==> src/rtl/dmem_io_responder.sv <==
// dmem_io_responder: data-side responder for the 8-bit pipelined CPU.
// Holds the 240-byte data RAM, the two display registers and a keyboard
// receive FIFO with a status register. Reads are combinational.
module dmem_io_responder #(
   parameter int unsigned KB_DEPTH_LOG2 = 2
) (
   input  logic       clk,
   input  logic       rst,
   input  logic [7:0] Address_DM,
   input  logic [7:0] Data_out_DM,
   input  logic       MW,
   input  logic       MR,
   output logic [7:0] Data_in_DM,
   input  logic [7:0] KB,
   input  logic       kb_valid,
   output logic [7:0] Output_LSB,
   output logic [7:0] Output_MSB,
   output logic       kb_irq
);

   localparam int unsigned DEPTH    = 1 << KB_DEPTH_LOG2;
   localparam int unsigned CNT_W    = KB_DEPTH_LOG2 + 1;
   localparam int unsigned RAM_SIZE = 240;

   localparam logic [7:0] ADDR_OUT_LSB = 8'hF0;
   localparam logic [7:0] ADDR_OUT_MSB = 8'hF1;
   localparam logic [7:0] ADDR_KB_DATA = 8'hF2;
   localparam logic [7:0] ADDR_STATUS  = 8'hF3;

   logic [7:0]               ram     [RAM_SIZE];
   logic [7:0]               kb_mem  [DEPTH];
   logic [KB_DEPTH_LOG2-1:0] rd_ptr;
   logic [KB_DEPTH_LOG2-1:0] wr_ptr;
   logic [CNT_W-1:0]         kb_count;
   logic                     overflow;

   logic is_ram_c;
   logic fifo_empty_c;
   logic fifo_full_c;
   logic pop_c;
   logic push_c;
   logic ovf_set_c;
   logic ovf_clr_c;

   // Access decode and FIFO event qualification
   always_comb begin
      is_ram_c     = (Address_DM < ADDR_OUT_LSB);
      fifo_empty_c = (kb_count == '0);
      fifo_full_c  = (kb_count == CNT_W'(DEPTH));
      pop_c        = MR && (Address_DM == ADDR_KB_DATA) && !fifo_empty_c;
      push_c       = kb_valid && (!fifo_full_c || pop_c);
      ovf_set_c    = kb_valid && fifo_full_c && !pop_c;
      ovf_clr_c    = MW && (Address_DM == ADDR_STATUS) && Data_out_DM[1];
   end

   assign kb_irq = !fifo_empty_c;

   // Data RAM: contents are never cleared, but a write landing during reset is dropped
   always_ff @(posedge clk or negedge rst) begin
      if (!rst) begin
      end else if (MW && is_ram_c) begin
         ram[Address_DM] <= Data_out_DM;
      end
   end

   // Keyboard FIFO storage; stale entries are harmless since pointers reset
   always_ff @(posedge clk) begin
      if (push_c) begin
         kb_mem[wr_ptr] <= KB;
      end
   end

   // Display output registers
   always_ff @(posedge clk or negedge rst) begin
      if (!rst) begin
         Output_LSB <= 8'h00;
         Output_MSB <= 8'h00;
      end else if (MW) begin
         if (Address_DM == ADDR_OUT_LSB) Output_LSB <= Data_out_DM;
         if (Address_DM == ADDR_OUT_MSB) Output_MSB <= Data_out_DM;
      end
   end

   // FIFO pointers, occupancy and sticky overflow (set beats clear)
   always_ff @(posedge clk or negedge rst) begin
      if (!rst) begin
         rd_ptr   <= '0;
         wr_ptr   <= '0;
         kb_count <= '0;
         overflow <= 1'b0;
      end else begin
         if (pop_c)  rd_ptr <= rd_ptr + KB_DEPTH_LOG2'(1);
         if (push_c) wr_ptr <= wr_ptr + KB_DEPTH_LOG2'(1);
         case ({push_c, pop_c})
            2'b10:   kb_count <= kb_count + CNT_W'(1);
            2'b01:   kb_count <= kb_count - CNT_W'(1);
            default: kb_count <= kb_count;
         endcase
         if (ovf_set_c)      overflow <= 1'b1;
         else if (ovf_clr_c) overflow <= 1'b0;
      end
   end

   // Combinational read mux
   always_comb begin
      Data_in_DM = 8'h00;
      if (is_ram_c) begin
         Data_in_DM = ram[Address_DM];
      end else begin
         case (Address_DM)
            ADDR_OUT_LSB: Data_in_DM = Output_LSB;
            ADDR_OUT_MSB: Data_in_DM = Output_MSB;
            ADDR_KB_DATA: Data_in_DM = fifo_empty_c ? 8'h00 : kb_mem[rd_ptr];
            ADDR_STATUS:  Data_in_DM = {5'b0, fifo_full_c, overflow, !fifo_empty_c};
            default:      Data_in_DM = 8'h00;
         endcase
      end
   end

endmodule
==> config.mk <==
export PLATFORM = ihp-sg13g2
export DESIGN_NAME = dmem_io_responder
export DESIGN_NICKNAME = d
export VERILOG_FILES = /design/src/rtl/dmem_io_responder.sv
export SDC_FILE = /design/constraint.sdc
export NUM_CORES = 2
export LEC_CHECK = 0
export ABC_AREA = 1
export BUFFER_PORTS_ARGS = -buffer_cell sg13g2_buf_4
export CAP_MARGIN = 20
export CELL_PAD_IN_SITES_DETAIL_PLACEMENT = 1
export CELL_PAD_IN_SITES_GLOBAL_PLACEMENT = 2
export CORE_MARGIN = 20
export CORE_UTILIZATION = 30
export CTS_CLUSTER_SIZE = 4
export DETAILED_ROUTE_END_ITERATION = 7
export PLACE_DENSITY = 0.61
export SLEW_MARGIN = 15
export SYNTH_ARGS = -nofsm -noshare
export SYNTH_HDL_FRONTEND = slang
export SYNTH_SLANG_ARGS = --single-unit
==> constraint.sdc <==
create_clock -name clk -period 2 [get_ports clk]
set_clock_uncertainty 0.05 [all_clocks]
set_input_delay 0.1 -clock clk [delete_from_list [all_inputs] [get_ports clk]]
set_output_delay 0.1 -clock clk [all_outputs]
set_load 0.05 [all_outputs]
# Word-level counts from Yosys, hierarchy flattened
# Memory sizes are Yosys's and may differ from the RTL's.
# Index checks and enable logic that the tools add are counted.
# word_totals
register_bits,24
mem_bits_rw,1952
inputBits,29
mem_count,2
# memory_table
memory,depth,word_bits,read_ports,rd_clocked_by_memory_dff,wr,line,text
ram,240,8,1,0,1,30,logic [7:0] ram [RAM_SIZE];
kb_mem,4,8,1,0,1,31,logic [7:0] kb_mem [DEPTH];
# classes
add_sub_neg,4
magnitude_cmp,1
n_eq_ne,7
mux,10
n_reduce_logical,18
# ops
cell,count
$eq 8x8->1 const B,4
$pmux 8 s4,1
$mux 8,2
$logic_and 1x1->1,9
$lt 8x8->1 const B,1
$mux 1,6
$pmux 3 s2,1
$add 2x1->2 const B,2
$reduce_and 2->1,2
$reduce_bool 2->1,2
$add 3x1->3 const B,1
$eq 3x3->1 const B,1
$logic_not 1->1,3
$logic_not 3->1,1
$sub 3x1->3 const B,1
$eq 2x1->1 const B,1
$eq 2x2->1 const B,1
$logic_or 1x1->1,1

# Longest topological paths before layout
# depth
word_depth,7
depth_mapped,20
depth_no_buf,16

# Worst setup path after synthesis
# Ideal clock, no wire load.
# synth_timing
path_kind,register -> register
startpoint,reg kb_count[0]
endpoint,mem kb_mem[0][5]
arrival_ns,1.469
required_ns,1.823
setup_slack_ns,0.354
stages_incl_launch_ff,16
n_path_buf,4
path_cell_list,dfrbpq_1 > buf_1 > nor2_2 > nand2_1 > nand3_1 > buf_4 > inv_4 > nand2_2 > nand3_1 > nand2_2 > inv_2 > nand3_1 > buf_4 > buf_4 > nand2_1 > o21ai_1
# synth_between
elab_chain_cells,7
elab_cells_between_ends,9
# synth_lines
item,line,text
start: declaration,34,logic [CNT_W-1:0] kb_count;
start signal: assignment,95,2'b10: kb_count <= kb_count + CNT_W'(1);
start signal: assignment,96,2'b01: kb_count <= kb_count - CNT_W'(1);
start signal: assignment,97,default: kb_count <= kb_count;
$logic_not 3->1,48,fifo_empty_c = (kb_count == '0);
$logic_not 1->1,n/a,
via kb_irq,18,output logic kb_irq
$logic_and 1x1->1,50,pop_c = MR && (Address_DM == ADDR_KB_DATA) && !fifo_empty_c;
$logic_or 1x1->1,51,push_c = kb_valid && (!fifo_full_c || pop_c);
$logic_and 1x1->1,51,
$mux 1,68,if (push_c) begin
$mux 1 (not written as such),69,kb_mem[wr_ptr] <= KB;
end: declaration,31,
# The timed path passes the listed nets, and every way through them passes these cells.

# Final worst setup path
# layout_timing
startpoint,in Address_DM[1]
endpoint,out Data_in_DM[7]
# layout_between
elab_chain_cells,3
elab_cells_between_ends,8
# layout_lines
item,line,text
start: declaration,9,"input logic [7:0] Address_DM,"
branches (longest 2 deep; another with $mem_v2 240x8),n/a,
$mux 8 *,107,if (is_ram_c) begin
end: declaration,13,"output logic [7:0] Data_in_DM,"
# Every way passes the cells marked *.

==> metrics.md <==
| Metric | Value |
|---|---|
| Post-DRT Antenna Nets | 0 |
| CP endpoint kind | output pin |
| RSZ-0062 raised after global routing | yes |
| Worst flop-to-flop path endpoint | overflow |
| Yosys top cell area share | 0.566 |
| Outcome | complete, but fails checks |
| Distinct cells, synth | 27 |
| Commonest cells after routing, fill and taps aside | nand2_1, o21ai_1, dfrbpq_1 |
| Mapped cell area | 171000 um^2 |
| Period minus WS final | 2.50 ns |
| Fin crit share | 1.25 |
| Wire length on Metal3 | 234 mm |
| Initial antenna violation count | 14 |
| First-pass GRT wire length | 738 mm |
| DP HPWL | 399 mm |
| Final setup vio count | 8 |
| Final-stage net count | 14700 |
| Max Root-Sink Buffers | 5 |
| Routed vias/inst | 5.62 |
| Synth Register Bits | 1976 |
| Metal2 WL | 275 mm |
| Min-Delay Path Depth | 1 |
| FMAX | 401 MHz |
| H-tree level count | 7 |
| Critical Path Source Type | input pin |
| Final core area utilization | 0.418 |
| Gpl congestion | 0.454 |
| Mean Syn Cell Area | 15.8 um^2 |
| Worst r2r path cells | 11 |
| Placed instance count | 14000 |
| CTS tree | done |
| CP Max Fanout | 8 |
| Filler cells | 38500 |
| Vias in the first global route | 89700 |
| Row Count | 199 |
| Clock buffer count from CTS | 691 |
| Initial core utilization | 0.301 |
| Sum Neg Setup Slack | -3.09 ns |
| Cell Count, Final, Fillers Out | 14700 |
| Ports | 54 |
| Fin. max-slew vios | 0 |
| Clock slew at reported path FFs | 0.02 ns |
| Final WL | 517 mm |
| Power Dens Cells | 551 nW/um^2 |
| IO Port Bufs | 53 |
| Initial DRC count | 3668 |
| Pin count of the biggest net entering global routing | 17 |
| Worst hold path startpoint | wr_ptr[0] |
| Max Cap Viol | 0 |
| Total Power | 131 mW |
| Number of tap instances | 0 |
| Syn Inst Count | 10800 |
| Share of post-route cells with drive strength above 1 | 0.165 |
| Die footprint | 632000 um^2 |
| Area leader, netlist | dfrbpq_1 |
| Post-DP Area | 203000 um^2 |
| Drt drc | 0 |
| Clk sinks | 1976 |
| Required @ worst endpoint | 1.85 ns |
| Drt pass-1 iters | 5 |
| Routed length per instance | 35.2 um |
| Seq/Total Area, Yosys | 0.566 |
| Crit path DAT | 2.35 ns |
| Measured slew at the worst slew-check pin | 0.573 ns |
| Hold Path Sink | wr_ptr[0] |
| Hold slack | 0.231 ns |
| Finished Cell Area | 237000 um^2 |
| Most common cell after layout, fill and taps aside | nand2_1 |
| Die Wd | 795 um |
| Failing checks | fanout limit, setup timing |
| Post-Place Setup Slack | -1.26 ns |
| Metal4 wire length | 7.71 mm |
| Lkg Pwr | 21200 nW |
| Vias | 82600 |
| Warnings from Yosys | 1 |
| Most area-consuming cells after synthesis | dfrbpq_1, nand2_1, o21ai_1 |
| Reg2reg setup slack | 0.14 ns |
| Area Growth Syn to Fin | 38.5% |
| Critical R2R Launch | kb_count[0] |
| All-Layer GR Usage | 0.104 |
| Max-fanout violation count | 4 |
| Grt ovf | 0 |
| HP Class | flip-flop to flip-flop |
| Peak supply drop | 23.7 mV |
| CTS root buf | buf_16 |
| Core region area | 568000 um^2 |
| Slew headroom | 0.772 |
| Worst-Skew Late Latency | 0.54 ns |
| WS Path Type | input pin to output pin |
| Setup slack after layout | -0.495 ns |
| Die Height | 795 um |
| Final Hold Vio Count | 0 |
-- flip-flops by register name (all words and copies together) (netlist names) --
| signal | count |
|---|---|
| kb_mem | 32 |
| Output_MSB | 8 |
| Output_LSB | 8 |
| kb_count | 3 |
| overflow | 1 |
| wr_ptr | 2 |
| ram | 1920 |
| rd_ptr | 2 |
-- worst max path at each step --
| stage | from | endpoint | slack [ns] |
|---|---|---|---|
| floorplan | kb_count[0] | kb_mem[0][5] | 0.35 |
| global placement | Address_DM[1] | Data_in_DM[0] | -1.14 |
| CTS | ram[140][5] | Data_in_DM[5] | -0.58 |
| finish | Address_DM[1] | Data_in_DM[7] | -0.50 |
| detailed placement | Address_DM[0] | Data_in_DM[0] | -1.26 |
| global route | ram[162][7] | Data_in_DM[7] | -0.75 |
-- what timing repair did --
action / in CTS / in global routing
resized for setup: 306 / 72
hold buffers: 42 / 0
gates cloned: 0 / 0
setup endpoints to repair: 164 / 25
hold endpoints to repair: 183 / 0
pin swaps: 113 / 70
setup buffers: 4 / 1
-- per-layer routing --
layer	up-vias	part of all wire	GRT usage
Metal4	6	0.015	0.000813
Metal2	38900	0.53	0.247
Metal3	858	0.45	0.174
Metal1	42800	-	-
Metal5	-	0.000046	0
-- cells in the mapped netlist (all sizes together) --
master / n
xnor2: 6
nand2b: 3
a221oi: 12
o21ai: 2083
inv: 234
nor2b: 21
nor4: 2
a22oi: 403
nand4: 1
nand3: 123
mux2: 44
nand2: 3621
buf: 1073
dfrbpq: 1976
tiehi: 1
a21oi: 284
nor2: 908
nor3: 7
-- final cells by class --
cell class	count	area (um^2)	area share
Sequential cell	1976	96800	0.409
Multi-Input combinational cell	7518	62500	0.264
Clock buffer	709	32200	0.136
Timing Repair Buffer	2307	30000	0.126
Tie cell	1952	14200	0.0598
Inverter	234	1310	0.00554
Antenna cell	5	27.2	0.000115
-- worst max-delay path, cell delays in order --
cell     delay, ns
buf_4         0.12
buf_1         0.11
nor2_2        0.06
buf_8         0.10
buf_8         0.11
buf_2         0.13
buf_8         0.11
buf_8         0.09
buf_1         0.08
nand2_1       0.04
nand2_1       0.05
nor2_1        0.08
nor2_1        0.06
nor2_2        0.10
a21oi_1       0.09
buf_2         0.11
nor2_1        0.07
buf_2         0.08
nand2_1       0.06
nor2_2        0.06
nand3_1       0.28
nand2_1       0.11
nand2_2       0.07
buf_8         0.10
-- power by group --
group	internal [mW]	switching [mW]
sequential	55.4	0.484
clock	51.4	18.5
combinational	1.65	3.15
-- logic make-up after synthesis --
| kind of cell | synth area share |
|---|---|
| other cells | 0.0000424 |
| simple gates | 0.201 |
| mux | 0.00467 |
| buf+inv | 0.0760 |
| flops | 0.566 |
| xor+xnor | 0.000509 |
| compound gates | 0.152 |
Note: power is estimated with default switching activity, not from simulation.
